===== config.mk =====
export PLATFORM = ihp-sg13g2
export DESIGN_NAME = concat_packer
export DESIGN_NICKNAME = d
export VERILOG_FILES = /design/src/rtl/concat_packer.sv
export SDC_FILE = /design/constraint.sdc
export NUM_CORES = 1
export LEC_CHECK = 0
export BUFFER_PORTS_ARGS = -buffer_cell sg13g2_buf_2
export CORE_AREA = 18 18 81 84
export DETAILED_ROUTE_END_ITERATION = 12
export DIE_AREA = 0 0 99 102
export PLACE_DENSITY = 0.6
export SLEW_MARGIN = 20
export SYNTH_ARGS = -nofsm -noshare
export SYNTH_HDL_FRONTEND = slang
export SYNTH_SLANG_ARGS = --single-unit

===== constraint.sdc =====
create_clock -name clk -period 1.3 [get_ports clk]
set_input_delay 0.13 -clock clk [delete_from_list [all_inputs] [get_ports clk]]
set_output_delay 0.13 -clock clk [all_outputs]
set_load 0.005 [all_outputs]

===== src/rtl/concat_packer.sv =====
// Packs RATIO consecutive IN_W-bit words into one wide word, with selectable slot order,
// partial-word flush and a one-entry output register behind a valid/ready handshake.
module concat_packer #(
  parameter int IN_W      = 2,
  parameter int RATIO     = 2,
  parameter int MSB_FIRST = 1,
  parameter int CNT_W     = $clog2(RATIO + 1)
) (
  input  logic                    clk,
  input  logic                    rst,
  input  logic [IN_W-1:0]         in_data,
  input  logic                    in_valid,
  output logic                    in_ready,
  input  logic                    flush,
  output logic [IN_W*RATIO-1:0]   out_data,
  output logic                    out_valid,
  input  logic                    out_ready,
  output logic [CNT_W-1:0]        out_count
);

  localparam int OUT_W = IN_W * RATIO;

  logic [OUT_W-1:0] acc_q, acc_d;
  logic [CNT_W-1:0] cnt_q, cnt_d;
  logic [OUT_W-1:0] out_data_q, out_data_d;
  logic [CNT_W-1:0] out_count_q, out_count_d;
  logic             out_valid_q, out_valid_d;
  logic             flush_pend_q, flush_pend_d;

  logic             accept_s;
  logic             last_s;
  logic             out_free_s;
  logic             load_s;
  logic [CNT_W-1:0] slot_s;
  logic [CNT_W-1:0] fill_s;
  logic [OUT_W-1:0] merged_s;

  // A pending flush counts as a flush request for the stall term, so input stays held off.
  assign in_ready = !(out_valid_q && !out_ready && (last_s || flush || flush_pend_q));

  assign out_data  = out_data_q;
  assign out_valid = out_valid_q;
  assign out_count = out_count_q;

  always_comb begin
    accept_s   = in_valid && in_ready;
    last_s     = (cnt_q == CNT_W'(RATIO - 1));
    out_free_s = !out_valid_q || out_ready;
    slot_s     = (MSB_FIRST != 0) ? (CNT_W'(RATIO - 1) - cnt_q) : cnt_q;
    fill_s     = cnt_q + CNT_W'(accept_s);

    merged_s = acc_q;
    for (int s = 0; s < RATIO; s++) begin
      if (accept_s && (slot_s == CNT_W'(s))) begin
        merged_s[s*IN_W +: IN_W] = in_data;
      end else begin
        merged_s[s*IN_W +: IN_W] = acc_q[s*IN_W +: IN_W];
      end
    end

    // Flush only fires when something is held and the output register can take it.
    load_s = (accept_s && last_s) ||
             ((flush || flush_pend_q) && out_free_s &&
              ((cnt_q != {CNT_W{1'b0}}) || accept_s));

    acc_d        = acc_q;
    cnt_d        = cnt_q;
    out_data_d   = out_data_q;
    out_count_d  = out_count_q;
    out_valid_d  = out_valid_q;
    flush_pend_d = flush_pend_q;

    if (load_s) begin
      out_data_d   = merged_s;
      out_count_d  = fill_s;
      out_valid_d  = 1'b1;
      acc_d        = {OUT_W{1'b0}};
      cnt_d        = {CNT_W{1'b0}};
      flush_pend_d = 1'b0;
    end else begin
      if (accept_s) begin
        acc_d = merged_s;
        cnt_d = fill_s;
      end else begin
        acc_d = acc_q;
      end
      if (out_valid_q && out_ready) begin
        out_valid_d = 1'b0;
      end else begin
        out_valid_d = out_valid_q;
      end
      if (flush && !out_free_s && (cnt_q != {CNT_W{1'b0}})) begin
        flush_pend_d = 1'b1;
      end else begin
        flush_pend_d = flush_pend_q;
      end
    end
  end

  always_ff @(posedge clk) begin
    if (rst) begin
      acc_q        <= {OUT_W{1'b0}};
      cnt_q        <= {CNT_W{1'b0}};
      out_data_q   <= {OUT_W{1'b0}};
      out_count_q  <= {CNT_W{1'b0}};
      out_valid_q  <= 1'b0;
      flush_pend_q <= 1'b0;
    end else begin
      acc_q        <= acc_d;
      cnt_q        <= cnt_d;
      out_data_q   <= out_data_d;
      out_count_q  <= out_count_d;
      out_valid_q  <= out_valid_d;
      flush_pend_q <= flush_pend_d;
    end
  end

endmodule

===== ihp-sg13g2_excerpts/config.mk =====
# Some lines of ihp-sg13g2/config.mk
# A value set with ?= is a default, which the design's own settings replace.
export DONT_USE_CELLS += \
sg13g2_lgcp_1 \
sg13g2_sighold \
sg13g2_slgcp_1 \
sg13g2_dfrbp_2
export CORE_MARGIN ?= 17.5
export PLACE_DENSITY ?= 0.65
export MIN_ROUTING_LAYER    ?= Metal2
export MAX_ROUTING_LAYER    ?= Metal5

===== ihp-sg13g2_excerpts/tech.lef =====
# Some lines of ihp-sg13g2/lef/sg13g2_tech.lef
LAYER Metal2
  TYPE ROUTING ;
  DIRECTION VERTICAL ;
  PITCH 0.48 ;
  WIDTH 0.20 ;
END Metal2
LAYER Metal3
  TYPE ROUTING ;
  DIRECTION HORIZONTAL ;
  PITCH 0.42 ;
  WIDTH 0.20 ;
END Metal3
LAYER Metal4
  TYPE ROUTING ;
  DIRECTION VERTICAL ;
  PITCH 0.48 ;
  WIDTH 0.20 ;
END Metal4
LAYER Metal5
  TYPE ROUTING ;
  DIRECTION HORIZONTAL ;
  PITCH 0.42 ;
  WIDTH 0.20 ;
END Metal5
# Some lines of ihp-sg13g2/lef/sg13g2_stdcell.lef
SITE CoreSite
  CLASS CORE ;
  SIZE 0.48 BY 3.78 ;
END CoreSite

===== ihp-sg13g2_excerpts/setRC.tcl =====
# Some lines of ihp-sg13g2/setRC.tcl
# Resistance in kohm and capacitance in pF, per um of wire. Final timing uses extracted values instead.
set_layer_rc -layer Metal2 -resistance 2.53519E-03 -capacitance 1.69121E-04
set_layer_rc -layer Metal3 -resistance 1.54329E-03 -capacitance 1.82832E-04
set_layer_rc -layer Metal4 -resistance 6.31424E-04 -capacitance 1.66454E-04
set_layer_rc -layer Metal5 -resistance 6.84051E-04 -capacitance 8.57431E-05
set_wire_rc -signal -resistance 2.07259E-03 -capacitance 1.73072E-04
set_wire_rc -clock -resistance 2.48603E-03 -capacitance 1.44812E-04

===== ihp-sg13g2_excerpts/cells.lib =====
/* Parts of the Liberty data used for synthesis and timing (excerpt, values as in the source). It
   holds, for a selection of cell families, the type with the most total area after synthesis of the
   first run. It also covers part of the worst setup path after layout of the first run. Delay
   tables are given for some arcs of that path. Of an arc's conditions, only those that set its
   delay on the path are kept. The other tables are samples, cut to their first index points. Other
   cells, attributes and tables are omitted. */
/* ihp-sg13g2/lib/sg13g2_stdcell_typ_1p20V_25C.lib */
library (sg13g2_stdcell_typ_1p20V_25C) {
  delay_model : table_lookup;
  capacitive_load_unit (1,pf);
  leakage_power_unit : "1pW";
  time_unit : "1ns";
  voltage_unit : "1V";
  nom_temperature : 25;
  nom_voltage : 1.2;
  operating_conditions (sg13g2_stdcell_typ_1p20V_25C) {
    process : 1;
    temperature : 25;
    voltage : 1.2;
  }
  power_lut_template (POWER_7x7ds1) {
    variable_1 : input_transition_time;
    variable_2 : total_output_net_capacitance;
  }
  lu_table_template (TIMING_DELAY_7x7ds1) {
    variable_1 : input_net_transition;
    variable_2 : total_output_net_capacitance;
  }
  power_lut_template (passive_POWER_7x1ds1) {
    variable_1 : input_transition_time;
  }
  cell (sg13g2_a21oi_1) {
    area : 9.072;
    cell_leakage_power : 114.477;
    pin (Y) {
      direction : "output";
      function : "!((A1*A2)+B1)";
      timing () {
        related_pin : "B1";
        timing_sense : negative_unate;
        timing_type : combinational;
        when : "(A1 * !A2)";
        cell_fall (TIMING_DELAY_7x7ds1) {
          index_1 ("0.0186, 0.0966, 0.174, 0.3294, 0.6408, 1.263, 2.5074");
          index_2 ("0.001, 0.0234, 0.039, 0.0648, 0.108, 0.18, 0.3");
          values ( \
            "0.0222611, 0.0743531, 0.10908, 0.166455, 0.262454, 0.422416, 0.68893", \
            "0.0440485, 0.120523, 0.158282, 0.216673, 0.31273, 0.47274, 0.739557", \
            "0.0556424, 0.155019, 0.199287, 0.263072, 0.361697, 0.521813, 0.78804", \
            "0.0705636, 0.206756, 0.263456, 0.340963, 0.451861, 0.618426, 0.885465", \
            "0.0902977, 0.282609, 0.35997, 0.462048, 0.600134, 0.793414, 1.07854", \
            "0.11463, 0.387467, 0.498386, 0.638619, 0.826027, 1.07259, 1.41312", \
            "0.142128, 0.521548, 0.682962, 0.887897, 1.14802, 1.48885, 1.93339" \
          );
        }
      }
    }
    pin (A1) {
      direction : "input";
      capacitance : 0.00301392;
    }
    pin (A2) {
      direction : "input";
      capacitance : 0.00304949;
    }
    pin (B1) {
      direction : "input";
      capacitance : 0.00287829;
    }
  }
  cell (sg13g2_dfrbpq_1) {
    area : 48.9888;
    cell_leakage_power : 510.516;
    pin (Q) {
      direction : "output";
      function : "IQ";
      timing () {
        related_pin : "CLK";
        timing_sense : non_unate;
        timing_type : rising_edge;
        cell_fall (TIMING_DELAY_7x7ds1) {
          index_1 ("0.0186, 0.0966, 0.174, 0.3294, 0.6408, 1.263, 2.5074");
          index_2 ("0.001, 0.0234, 0.039, 0.0648, 0.108, 0.18, 0.3");
          values ( \
            "0.154285, 0.209118, 0.243731, 0.300859, 0.396453, 0.555453, 0.820278", \
            "0.191894, 0.246853, 0.281603, 0.338701, 0.434144, 0.593605, 0.857955", \
            "0.217177, 0.272107, 0.306819, 0.363899, 0.459339, 0.618299, 0.883161", \
            "0.253708, 0.308658, 0.343414, 0.400468, 0.495945, 0.654813, 0.919667", \
            "0.304544, 0.359502, 0.394272, 0.451322, 0.546755, 0.705678, 0.97054", \
            "0.373717, 0.428682, 0.463415, 0.520528, 0.615938, 0.774976, 1.03977", \
            "0.460282, 0.51517, 0.549932, 0.607023, 0.702482, 0.861511, 1.12629" \
          );
        }
      }
    }
    pin (CLK) {
      direction : "input";
      capacitance : 0.00276968;
      internal_power () {
        rise_power (passive_POWER_7x1ds1) {
          index_1 ("0.0186, 0.0966");
          values ( \
            "0.0110468, 0.0106605" \
          );
        }
      }
    }
    pin (D) {
      direction : "input";
      capacitance : 0.00141962;
    }
    pin (RESET_B) {
      direction : "input";
      capacitance : 0.00508666;
    }
    ff (IQ,IQN) {
      clear : "RESET_B'";
      clocked_on : "CLK";
      next_state : "D";
    }
  }
  cell (sg13g2_o21ai_1) {
    area : 9.072;
    cell_leakage_power : 126.64;
    pin (Y) {
      direction : "output";
      function : "!((A1+A2)*B1)";
      timing () {
        related_pin : "A1";
        timing_sense : negative_unate;
        timing_type : combinational;
        cell_rise (TIMING_DELAY_7x7ds1) {
          index_1 ("0.0186, 0.0966, 0.174, 0.3294, 0.6408, 1.263, 2.5074");
          index_2 ("0.001, 0.0234, 0.039, 0.0648, 0.108, 0.18, 0.3");
          values ( \
            "0.0668415, 0.223627, 0.330984, 0.508018, 0.804765, 1.29807, 2.12143", \
            "0.0953483, 0.256032, 0.363672, 0.540956, 0.837477, 1.33134, 2.15476", \
            "0.113884, 0.283765, 0.391799, 0.569293, 0.86581, 1.36012, 2.18272", \
            "0.14018, 0.334521, 0.447091, 0.626565, 0.923634, 1.41808, 2.24234", \
            "0.177062, 0.419033, 0.545726, 0.737104, 1.04045, 1.5361, 2.35958", \
            "0.230108, 0.545586, 0.69841, 0.92049, 1.25197, 1.76604, 2.59242", \
            "0.311662, 0.729801, 0.929623, 1.20332, 1.59581, 2.17108, 3.04503" \
          );
        }
      }
      internal_power () {
        related_pin : "B1";
        rise_power (POWER_7x7ds1) {
          index_1 ("0.0186, 0.0966");
          index_2 ("0.001, 0.0234");
          values ( \
            "0.00172614, 0.00224959", \
            "0.00156982, 0.00200902" \
          );
        }
      }
    }
    pin (A1) {
      direction : "input";
      capacitance : 0.00337155;
    }
    pin (A2) {
      direction : "input";
      capacitance : 0.0033406;
    }
    pin (B1) {
      direction : "input";
      capacitance : 0.00320963;
    }
  }
}

# After elaboration in Yosys (flattened, before gate mapping)

Cells that the tools add are included.

Register bits after elaboration: 14
Input port bits: 7
Output and inout port bits: 8
Logic and storage cells: 39

$add $sub $neg: 2
Equality and inequality tests: 2
Multiplexer cells: 4
Reduce and logical (&&, ||, !) cells: 25

Operator list:

| operator                                                              | number |
|---|---|
| 1-bit logical AND                                                     | 11 |
| 1-bit logical OR                                                      | 6 |
| 2-bit by 1-bit equality test with 1-bit output, second input constant | 2 |
| 1-bit zero test                                                       | 4 |
| 2-bit 2-to-1 mux                                                      | 2 |
| 2-bit nonzero test                                                    | 2 |
| 2-bit by 1-bit adder with 2-bit output                                | 1 |
| 2-bit zero test                                                       | 1 |
| 1-bit 2-to-1 mux                                                      | 2 |
| 2-bit OR reduction                                                    | 1 |
| 1-bit by 2-bit subtractor with 2-bit output, first input constant     | 1 |

# Logic depth before layout (Yosys ltp)

Gate-level depths: netlist of the first run.

Depth in word-level cells: 10
Gate-level depth with buffers: 6
Depth with buffers taken out: 5

# Worst setup path before layout of the first run

Ideal clock, no wire load.

Kind: register to register
Start: reg flush_pend_q
End: reg acc_q[2]
Library setup time: 0.121 ns
Arrival time: 0.814 ns
Data required time: 1.179 ns
Setup slack: 0.366 ns
Cell stages (with the launch flop): 7
Path buffers: 1
Clock period less this slack: 0.934 ns
Cell sequence: dfrbpq_1 > or2_1 > buf_4 > o21ai_1 > a21oi_2 > nor2_2 > nor2b_1

Longest elaborated chain between the ends: 8
Elaborated cells on any way between the ends: 13
Classes of those cells: 1 x mux; 12 x reduce/logical

RTL lines:

| item                                | RTL line | text |
|---|---|---|
| from (decl)                         | 28       | `logic flush_pend_q, flush_pend_d;` |
| from (signal assigned)              | 114      | `flush_pend_q <= flush_pend_d;` |
| 1-bit logical OR                    | 39       | `assign in_ready = !(out_valid_q && !out_ready && (last_s \|\| flush \|\| flush_pend_q));` |
| 1-bit logical AND                   | 39       |  |
| 1-bit zero test                     | 39       |  |
| 1-bit logical AND                   | 46       | `accept_s = in_valid && in_ready;` |
| 1-bit logical OR                    | 64       | `((cnt_q != {CNT_W{1'b0}}) \|\| accept_s));` |
| 1-bit logical AND                   | 63       | `((flush \|\| flush_pend_q) && out_free_s &&` |
| 1-bit logical OR                    | 62       | `load_s = (accept_s && last_s) \|\|` |
| 2-bit OR reduction (no source line) | -        |  |
| to (signal assigned)                | 102      | `acc_q <= {OUT_W{1'b0}};` |
| to (decl)                           | 23       | `logic [OUT_W-1:0] acc_q, acc_d;` |

Several ways; a longest one is shown, not always the timed one.
A chain may end at the register's enable or synchronous reset.

# Final worst setup path of the first run

Start: reg flush_pend_q
End: reg out_data_q[2] (netlist: out_data[2])

Longest elaborated chain between the ends: 7
Elaborated cells on any way between the ends: 12
Classes of those cells: 1 x mux; 11 x reduce/logical

RTL lines:

| item                 | RTL line | text |
|---|---|---|
| 1-bit logical OR     | 39       |  |
| 1-bit logical AND    | 39       |  |
| 1-bit zero test      | 39       |  |
| 1-bit logical AND    | 46       |  |
| 1-bit logical OR     | 64       |  |
| 1-bit logical AND    | 63       |  |
| 1-bit logical OR     | 62       |  |
| to (signal assigned) | 104      | `out_data_q <= {OUT_W{1'b0}};` |
| to (signal assigned) | 111      | `out_data_q <= out_data_d;` |
| to (decl)            | 25       | `logic [OUT_W-1:0] out_data_q, out_data_d;` |

Several ways; a longest one is shown, not always the timed one.

# The excerpt's cells in the synthesized netlist of the first run

Instances and area:

| cell                          | number | area (um^2) |
|---|---|---|
| dfrbpq_1                      | 14     | 685.8 |
| o21ai_1                       | 13     | 117.9 |
| a21oi_1                       | 9      | 81.6 |
| types not in the excerpt (17) | 49     | 475.4 |
| all cells                     | 85     | 1360.8 |

# Worst setup path after layout of the first run, arc by arc

Loads are pin plus wire capacitance. Wire resistance can move a delay away from a plain table lookup.

Kind: register to register
Launch clock arrival: 0.1713 ns

Arc by arc:

| cell     | timing arc | edge in and out | wire delay to the input (ns) | input slew (ns) | load capacitance (pF) | cell delay (ns) | output arrival (ns) |
|---|---|---|---|---|---|---|---|
| dfrbpq_1 | CLK to Q   | rise to fall    | 0.0000                       | 0.0734          | 0.0110                | 0.2051          | 0.3764 |
| or2_1    | A to X     | fall to fall    | 0.0000                       | 0.0421          | 0.0344                | 0.1915          | 0.5679 |
| o21ai_1  | A1 to Y    | fall to rise    | 0.0008                       | 0.1174          | 0.0078                | 0.1495          | 0.7181 |
| a21oi_2  | A2 to Y    | rise to fall    | 0.0001                       | 0.1146          | 0.0206                | 0.1197          | 0.8379 |
| buf_1    | A to X     | fall to fall    | 0.0002                       | 0.0885          | 0.0234                | 0.1385          | 0.9766 |
| o21ai_1  | A2 to Y    | fall to rise    | 0.0001                       | 0.0790          | 0.0068                | 0.1234          | 1.1001 |
| a21oi_1  | B1 to Y    | rise to fall    | 0.0001                       | 0.1064          | 0.0041                | 0.0566          | 1.1568 |

Arrival time: 1.1568 ns
Data required time: 1.3606 ns
Setup slack: 0.2038 ns

==> summary.md, run 1 <==
| Metric | Value |
|---|---|
| Register area | a little under 700 µm² |
| Avg WL per Cell | 19.6 µm |
| WP buf/inv | 1 |
| Number of global-route vias before repair | approximately 660 |
| Pre-antenna DRT Iters | 4 |
| Multi-input logic area | approximately 570 µm² |
| Crit path launch type | flip-flop |
| FF+latch count, synth | 14 |
| Final Skew | between 0.002 and 0.0025 ns |
| Reg2reg setup slack | roughly 0.2 ns |
| Syn-to-layout area delta | 16.5% |
| Clock Latency Late Sink | 0.17 ns |
| CTS buffer count | 3 |
| Top_reg_cell synth | dfrbpq_1 |
| Max-slew violations | 0 |
| Worst min path class | primary input to flip-flop |
| Max-Cap Viols | 0 |
| WP data arrival | between 1 and 1.5 ns |
| Layout Nets | between 100 and 150 |
| Largest delay share family, worst path | compound AO/OA/AOI/OAI gates |
| Root Driver | buf_2 |
| YS warnings | 1 |
| I/O pins | 15 |
| Setup Crit Path Kind | flip-flop to flip-flop |
| Initial antenna violation count | 0 |
| Worst-case clock buffer depth | 2 |
| CTS Hold Buffers Added | 0 |
| VDD IR max | around 5700 µV |
| Library cells used by synthesis | 20 |
| Critical Path RT | 1.36 ns |
| Drt via density | between 5 and 6 |
| Max-fanout violation count | 0 |
| Htree depth | 1 |
| Clk slew on worst S/H paths | ~0.070 ns |
| PostCTS Resize Cnt | 0 |
| Reg-to-Reg Start | flush_pend_q$_SDFFE_PP0P_ |
| Global-route wire length before repair | between 4000 and 5000 µm |
| Die Y | between 100 and 150 µm |
| Worst path cell trace | or2_1 -> o21ai_1 -> a21oi_2 -> buf_1 -> o21ai_1 -> a21oi_1 |
| Critical Path Max Stage Delay | between 0.2 and 0.25 ns |
| Static leakage | approximately 150 nW |
| CTS Sinks | 14 |
| Post-Route Utilization | 39.5% |
| Fillers | roughly 280 |
| Top cells by area, synth | dfrbpq_1, o21ai_1, a21oi_1, mux2_1, nor2b_1 |
| Area leader, netlist | dfrbpq_1 |
| Routed wire length | ~2300 µm |
| Fin crit share | a little over four fifths |
| Tmin final | 1.10 ns |
| DRT iter0 DRCs | between 80 and 90 |
| Port Buf Inserts | 14 |
| Die ar. | between 10000 and 15000 µm² |
| Avg Cell Area, Syn | roughly 16 µm² |
| Layout cell share with drive strength beyond 1 | around 16% |
| RSZ-0062 raised after global routing | false |
| Peak Freq | just over 900 MHz |
| Syn Inst Count | 85 |
| Crit path top cell by count | o21ai_1 |
| # DRC | 0 |
| Reg2Reg Depth | 6 |
| Worst Tran Pin Value | about 0.22 ns |
| Ant. Diodes | 0 |
| R2r endpoint | out_data[2]$_SDFFE_PP0P_ |
| N_taps | 0 |
| CTS tree | built |
| Yosys top cell area share | between 50% and 60% |
| Crit Path Max Fanout | 8 |
| Leading cell type in the layout, fill and taps excluded | buf_2 |
| Hold Path Stages | 2 |
| Power per cell area | roughly 540 nW/µm² |
| TNS Setup | 0 ns |
| Hold path startpoint | rst |
| Status | completed |
| Most frequent cells in the layout | buf_2, dfrbpq_1, tiehi |
| Slowest-stage cell, CP | dfrbpq_1 |
| Routed Antenna Nets | 0 |
| Setup-failing EPs final | 0 |
| Largest net degree at the start of global routing | 9 |
| GR Overflow Total | 0 |
| Setup bufs post-CTS | 0 |
| Core Region | about 4000 µm² |
| Post-synthesis sequential area ratio | about half |
| Gpl congestion | roughly 0.46 |
| Tot GR Track Use | roughly 3.7% |
| Via count | 609 |
| Die Width | ~100 µm |
| Dpl hpwl | roughly 1900 µm |
| Mapped Area | 1360 µm² |
| Slew HR | 91.4% |
| Worst Setup End Kind | flip-flop |
| Row count | 17 |
| Initial Utilization | 33.9% |
| Final hold violations | 0 |
| Worst hold endpoint | out_count[0]$_SDFFE_PP0P_ |
-- per-layer routing --
| layer | part of all wire, % | GRT usage [%] | routed length, µm |
|---|---|---|---|
| Metal2 | 52 | 9.12 | 1190 |
| Metal3 | 46 | 5.83 | 1060 |
| Metal4 | 1.4 | 0 | 33 |
| Metal5 | 0 | 0 | 0 |
-- worst max-delay path by stage --
stage | from | to | slack, ns | depth (start not counted)
4_1_cts | flush_pend_q$_SDFFE_PP0P_ | out_data[2]$_SDFFE_PP0P_ | 0.21 | 6
3_5_place_dp | flush | out_data[2]$_SDFFE_PP0P_ | 0.22 | 7
5_1_grt | flush_pend_q$_SDFFE_PP0P_ | out_data[2]$_SDFFE_PP0P_ | 0.05 | 6
6_report | flush_pend_q$_SDFFE_PP0P_ | out_data[2]$_SDFFE_PP0P_ | 0.20 | 6
3_3_place_gp | flush | acc_q[2]$_SDFFE_PP0P_ | 0.28 | 6
2_1_floorplan | flush_pend_q$_SDFFE_PP0P_ | acc_q[2]$_SDFFE_PP0P_ | 0.37 | 6
-- Yosys cell counts (2+ instances only) --
| cell type | count |
|---|---|
| dfrbpq_1 | 14 |
| o21ai_1 | 13 |
| a21oi_1 | 9 |
| inv_1 | 9 |
| nand2_1 | 6 |
| nor2b_1 | 6 |
| nand2b_1 | 5 |
| and2_1 | 4 |
| mux2_1 | 4 |
| buf_4 | 2 |
| nand3_1 | 2 |
| nor2_1 | 2 |
| nor3_1 | 2 |
-- report_power, final --
part | internal, mW | switching, mW | total (mW)
clock | 0.0464 | 0.0798 | 0.126
sequential | 0.610 | 0.0110 | 0.621
combinational | 0.0507 | 0.0567 | 0.107
-- final cells by class --
type                            instances  share of cell area (%)
Tie cell                               14                    6.41
Sequential cell                        14                    43.2
Multi-Input combinational cell         58                    35.7
Clock buffer                            3                    1.72
Timing Repair Buffer                   18                    9.84
Inverter                                9                    3.09
-- registers in the layout, summed over array words and instances (netlist names) --
signal / count
out_count: 2
cnt_q: 2
out_data: 4
acc_q: 4
flush_pend_q: 1
out_valid: 1
-- worst reg2reg max path, delay by kind of cell, from the launching register on --
kind,cells,stage delay [ns]
compound gates,4,0.45
flops,1,0.21
buf+inv,1,0.14
simple gates,1,0.19
-- logic make-up (layout without fill, tap and decap cells) --
logic type / Yosys count / count (layout) / share of synthesized area, %
muxes: 4 / 4 / 5.33
other: 1 / 14 / 0.533
DFF: 14 / 14 / 50.4
AOI/OAI and AO/OA: 24 / 24 / 16.8
xor gates and xnor gates: 1 / 1 / 1.07
and+or+nand+nor: 29 / 29 / 18.4
buffers and inverters: 12 / 30 / 7.47
-- per-stage QoR --
step	total power [mW]	hold WS [ns]	worst slack, ns	area, µm²	cells
after global placement	0.740	0.309	0.281	1560	113
after floorplan	0.707	0.183	0.366	1460	98
after CTS	0.863	0.134	0.210	1590	116
after detailed placement	0.741	0.314	0.224	1560	113
final	0.854	0.140	0.204	1590	116
after global routing	0.894	0.133	0.0537	1590	116
Note: power is estimated with default switching activity, not from simulation.
==> run 2, diff against run 1 <==
Settings changed: PLACE_DENSITY 0.6 to 0.62.
Clock period 1.3 ns to 1 ns, I/O delays scaled along.
==> summary.md, run 2 (synthesis gave the netlist of run 1 again) <==
| Metric | Value |
|---|---|
| Die ar. | a little over 10000 µm² |
| Die Width | between 90 and 100 µm |
| DRT iter0 DRCs | 63 |
| Avg WL per Cell | 20.3 µm |
| Fillers | 270 |
| Gpl congestion | approximately 0.47 |
| Dpl cells | 116 |
| Crit path launch type | flip-flop |
| Row count | 17 |
| Critical Path RT | 1.06 ns |
| TNS Setup | 0 ns |
| Clk pwr share | 14.8% |
| Drt via density | about 5.2 |
| Layout cell share with drive strength beyond 1 | 23.6% |
| Number of global-route vias before repair | between 600 and 700 |
| Routed wire length | between 2000 and 2500 µm |
| Worst min path class | primary input to flip-flop |
| Final worst slack | between 0.05 and 0.06 ns |
| CTS Sinks | 14 |
| Power per cell area | approximately 670 nW/µm² |
| N_taps | 0 |
| # DRC | 0 |
| Worst Tran Pin Value | 0.166 ns |
| Post-Route Utilization | between 40% and 50% |
| Crit Path Max Fanout | 4 |
| Die Y | 102 µm |
| Peak Freq | about 1100 MHz |
| Initial antenna violation count | 0 |
| WP data arrival | 1.00 ns |
| Status | completed |
| Setup-failing EPs final | 0 |
| Htree depth | 1 |
| Tmin final | between 0.9 and 1 ns |
| Final instance area | 1680 µm² |
| Dpl hpwl | about 1900 µm |
| Slew HR | between 90 and 100% |
| Port Buf Inserts | 14 |
| Static leakage | roughly 150 nW |
| CTS Hold Buffers Added | 0 |
| Pre-CTS WS | ~0.013 ns |
| Routed Antenna Nets | 0 |
| Flop pwr share | around 71% |
| Net Sw Frac | about 18% |
| Core Region | 4010 µm² |
| Fin crit share | 94.5% |
| DP Area | roughly 1600 µm² |
| Initial Utilization | roughly a third |
| CTS buffer count | 3 |
| Final hold violations | 0 |
| CTS tree | built |
| Sw Pwr | ~0.2 mW |
| Max-slew violations | 0 |
| GR Overflow Total | 0 |
| Layout Nets | between 100 and 150 |
| Final non-filler cell total | ~120 |
| Tot GR Track Use | under 10% |
| RSZ-0062 raised after global routing | true |
| Worst Setup End Kind | flip-flop |
| Syn-to-layout area delta | 23.7% |
| Most frequent cells in the layout | buf_2, tiehi, o21ai_1 |
| Ant. Diodes | 0 |
| Max-fanout violation count | 0 |
| Via count | 636 |
| Largest net degree at the start of global routing | 9 |
| I/O pins | 15 |
| Max-Cap Viols | 0 |
| Root Driver | buf_2 |
| Setup Crit Path Kind | flip-flop to flip-flop |
| Final Skew | between 0.004 and 0.005 ns |
| Clk slew on worst S/H paths | around 0.08 ns |
| Pint | about 0.93 mW |
| Worst-case clock buffer depth | 2 |
| Leading cell type in the layout, fill and taps excluded | buf_2 |
| Global-route wire length before repair | 3820 µm |
| Combinational Power Share | around 14% |
| VDD IR max | about 4000 µV |
| Pre-antenna DRT Iters | 4 |
| Clock Latency Late Sink | around 0.17 ns |
run 2: changes by cell type in the layout (fill, tap and decap cells not counted), moves of 2 or more:
| cell | delta |
|---|---|
| buf_1 | +2 |
| dfrbpq_2 | +2 |
| nor2b_1 | -2 |
| buf_2 | +3 |
| dfrbpq_1 | -2 |
| nor2b_2 | +2 |
run 2: worst paths after layout:
path	start	end	slack, ns	cells after the start
max	flush_pend_q$_SDFFE_PP0P_	out_data[1]$_SDFFE_PP0P_	0.06	6
min	rst	out_data[0]$_SDFFE_PP0P_	0.11	2
max reg2reg	flush_pend_q$_SDFFE_PP0P_	out_data[1]$_SDFFE_PP0P_	0.06	6
min reg2reg	out_data[1]$_SDFFE_PP0P_	out_data[1]$_SDFFE_PP0P_	0.32	2
run 2: metrics by stage:
step / hold WS, ns / total power [mW]
after floorplan: 0.153 / 0.919
after global placement: 0.294 / 0.966
after detailed placement: 0.301 / 0.970
after CTS: 0.103 / 1.14
after global routing: 0.101 / 1.18
final: 0.108 / 1.13
run 2: per-layer routing:
| layer | routed length, µm | track usage [%] |
|---|---|---|
| Metal2 | 1360 | 9.40 |
| Metal3 | 1040 | 4.98 |
| Metal4 | 93 | 0.141 |
| Metal5 | 0 | 0 |
run 2: critical path, cell delays in order, from the launching register on:
cell and delay, ns:
dfrbpq_2 0.21, or2_1 0.14, o21ai_1 0.12, a21oi_2 0.11, buf_1 0.10, nand2b_1 0.08, a21oi_1 0.08
run 2: cell type report:
class	instances	area, µm²	area share, %
Sequential cell	14	689	40.9
Clock buffer	3	27.2	1.62
Tie cell	14	102	6.03
Timing Repair Buffer	25	236	14.0
Inverter	9	49.0	2.91
Multi-Input combinational cell	58	581	34.5
run 2: power by group through the flow:
stage / Clock [mW] / Combinational [mW] / Sequential (mW)
4_1_cts: 0.185 / 0.151 / 0.801
3_3_place_gp: 0 / 0.147 / 0.819
5_1_grt: 0.203 / 0.178 / 0.803
6_report: 0.167 / 0.160 / 0.804
2_1_floorplan: 0 / 0.101 / 0.819
3_5_place_dp: 0 / 0.150 / 0.820
run 2: what timing repair did:
action	in CTS	in global routing
resized for setup	0	10
setup buffers	0	4
setup endpoints to repair	0	13
endpoints found under the hold margin	0	0
==> run 3, diff against run 2 <==
Settings changed: CAP_MARGIN from default to 0, CTS_BUF_LIST from default to sg13g2_buf_4 sg13g2_buf_8.
==> summary.md, run 3 (synthesis gave the netlist of run 1 again) <==
| Metric | Value |
|---|---|
| Via count | about 640 |
| Final hold violations | 0 |
| Tmin final | just under 1 ns |
| CTS Sinks | 14 |
| Root Driver | buf_4 |
| Die Width | roughly 99 µm |
| Peak Freq | approximately 1000 MHz |
| DP Area | about 1600 µm² |
| Gpl congestion | ~0.47 |
| Max-Cap Viols | 0 |
| Combinational Power Share | between 10% and 20% |
| Layout cell share with drive strength beyond 1 | 22.0% |
| Worst hold endpoint | out_data[0]$_SDFFE_PP0P_ |
| Critical Path Max Stage Delay | ~0.19 ns |
| Die Y | 102 µm |
| Wire length on Metal4 | around 130 µm |
| Net Sw Frac | 17.0% |
| Pre-CTS WS | between 0.01 and 0.015 ns |
| Setup Crit Path Kind | flip-flop to flip-flop |
| Final worst slack | 0.0391 ns |
| Routed wire length | approximately 2500 µm |
| Top routing layer used | Metal4 |
| Reg2Reg Depth | 5 |
| GR Overflow Total | 0 |
| Largest net degree at the start of global routing | 9 |
| Post-Route Utilization | 41.8% |
| Number of global-route vias before repair | 612 |
| Fin crit share | 96.1% |
| Total power | between 1 and 1.5 mW |
| Slew HR | between 90 and 100% |
| Status | completed |
| Dpl cells | 116 |
| Pint | slightly below 1 mW |
| Die ar. | between 10000 and 15000 µm² |
| TNS Setup | 0 ns |
| Max-fanout violation count | 0 |
| # DRC | 0 |
| Register area | 689 µm² |
| Ant. Diodes | 0 |
| Htree depth | 1 |
| Clock Latency Late Sink | 0.17 ns |
| Initial antenna violation count | 0 |
| Most frequent cells in the layout | buf_2, tiehi, o21ai_1 |
| Clk slew on worst S/H paths | ~0.050 ns |
| Crit Path Max Fanout | 6 |
| CTS buffer count | 3 |
| Fillers | about 270 |
| Avg WL per Cell | between 20 and 25 µm |
| Layout Nets | roughly 130 |
| RSZ-0062 raised after global routing | true |
| Routed Antenna Nets | 0 |
| Hold path startpoint | rst |
| DRT iter0 DRCs | 49 |
| Power per cell area | a little over 700 nW/µm² |
| Metal3 WL post-DR | between 1000 and 1500 µm |
| R2r endpoint | acc_q[2]$_SDFFE_PP0P_ |
| Tot GR Track Use | ~3.5% |
| Reg-to-Reg Start | flush_pend_q$_SDFFE_PP0P_ |
| Flop pwr share | about two thirds |
| Static leakage | 150 nW |
| Worst Tran Pin Value | about 0.18 ns |
| Leading cell type in the layout, fill and taps excluded | buf_2 |
| N_taps | 0 |
| Max-slew violations | 0 |
| I/O pins | 15 |
| Critical Path RT | about 1.1 ns |
| Final Skew | ~0.0024 ns |
| Syn-to-layout area delta | 23.1% |
| Initial Utilization | about a third |
| Reg2reg setup slack | slightly below 0.04 ns |
| WP data arrival | between 1 and 1.5 ns |
| Worst-case clock buffer depth | 2 |
| Setup-failing EPs final | 0 |
| Core Region | 4010 µm² |
| Pre-antenna DRT Iters | 4 |
| Dpl hpwl | roughly 1900 µm |
| Hold Path Stages | 2 |
| Worst min path class | primary input to flip-flop |
| Final instance area | ~1700 µm² |
| Worst path cell trace | or2_1 -> o21ai_1 -> a21oi_2 -> nor2_2 -> nor2b_1 |
| Row count | 17 |
| CTS tree | built |
| Global-route wire length before repair | 3840 µm |
| Multi-input logic area | about 580 µm² |
| Clk pwr share | a little under a fifth |
| Crit path launch type | flip-flop |
| Worst Setup End Kind | flip-flop |
| Sw Pwr | 0.202 mW |
| Final non-filler cell total | 123 |
| Metal2 Wirelength | between 1000 and 1500 µm |
| Drt via density | 5.19 |
| Slowest-stage cell, CP | dfrbpq_2 |
| Port Buf Inserts | 14 |
| Hold_ws | ~0.11 ns |
| VDD IR max | 4100 µV |
run 3: cell count changes in the layout (fill, tap and decap cells not counted):
cell and change:
nor2b_2 -1, buf_8 -1, nor2b_1 +1, buf_1 +1, buf_2 -2, buf_4 +2
run 3: final cells by class:
class                      instances  area share (%)
sequential                        14            41.2
inverter                           9            2.93
multi-input combinational         58            34.5
clock buffer                       3            2.60
timing repair buffer              25            12.8
tie                               14            6.07
run 3: layer usage:
metal | track usage (%) | vias to the layer above
Metal1 | - | 353
Metal3 | 4.98 | 25
Metal2 | 9.50 | 260
Metal4 | 0.141 | 0
Metal5 | 0 | -
run 3: worst max-delay path by stage:
| stage | startpoint | end | slack [ns] |
|---|---|---|---|
| finish | flush_pend_q$_SDFFE_PP0P_ | acc_q[2]$_SDFFE_PP0P_ | 0.04 |
| global route | flush_pend_q$_SDFFE_PP0P_ | acc_q[2]$_SDFFE_PP0P_ | -0.05 |
| CTS | flush_pend_q$_SDFFE_PP0P_ | out_data[3]$_SDFFE_PP0P_ | 0.002 |
| detailed placement | in_valid | out_data[3]$_SDFFE_PP0P_ | 0.01 |
| global placement | flush_pend_q$_SDFFE_PP0P_ | out_data[2]$_SDFFE_PP0P_ | 0.04 |
| floorplan | flush_pend_q$_SDFFE_PP0P_ | acc_q[2]$_SDFFE_PP0P_ | 0.07 |
run 3: what timing repair did:
| item | CTS | global route |
|---|---|---|
| hold buffers | 0 | 0 |
| resized for setup | 0 | 5 |
| setup buffers | 0 | 4 |
| setup endpoints to repair | 0 | 13 |
run 3: critical path: cells and delay by family, from the launching register on:
kind | cells | cell delay, ns
AO/OA/AOI/OAI | 2 | 0.25
flip-flops | 1 | 0.19
AND/OR/NAND/NOR | 3 | 0.40
run 3: power by group through the flow:
stage	Sequential, mW	Combinational, mW	Clock [mW]
floorplan	0.819	0.101	0
global placement	0.819	0.147	0
detailed placement	0.820	0.150	0
CTS	0.808	0.151	0.238
global route	0.811	0.176	0.256
finish	0.810	0.156	0.220
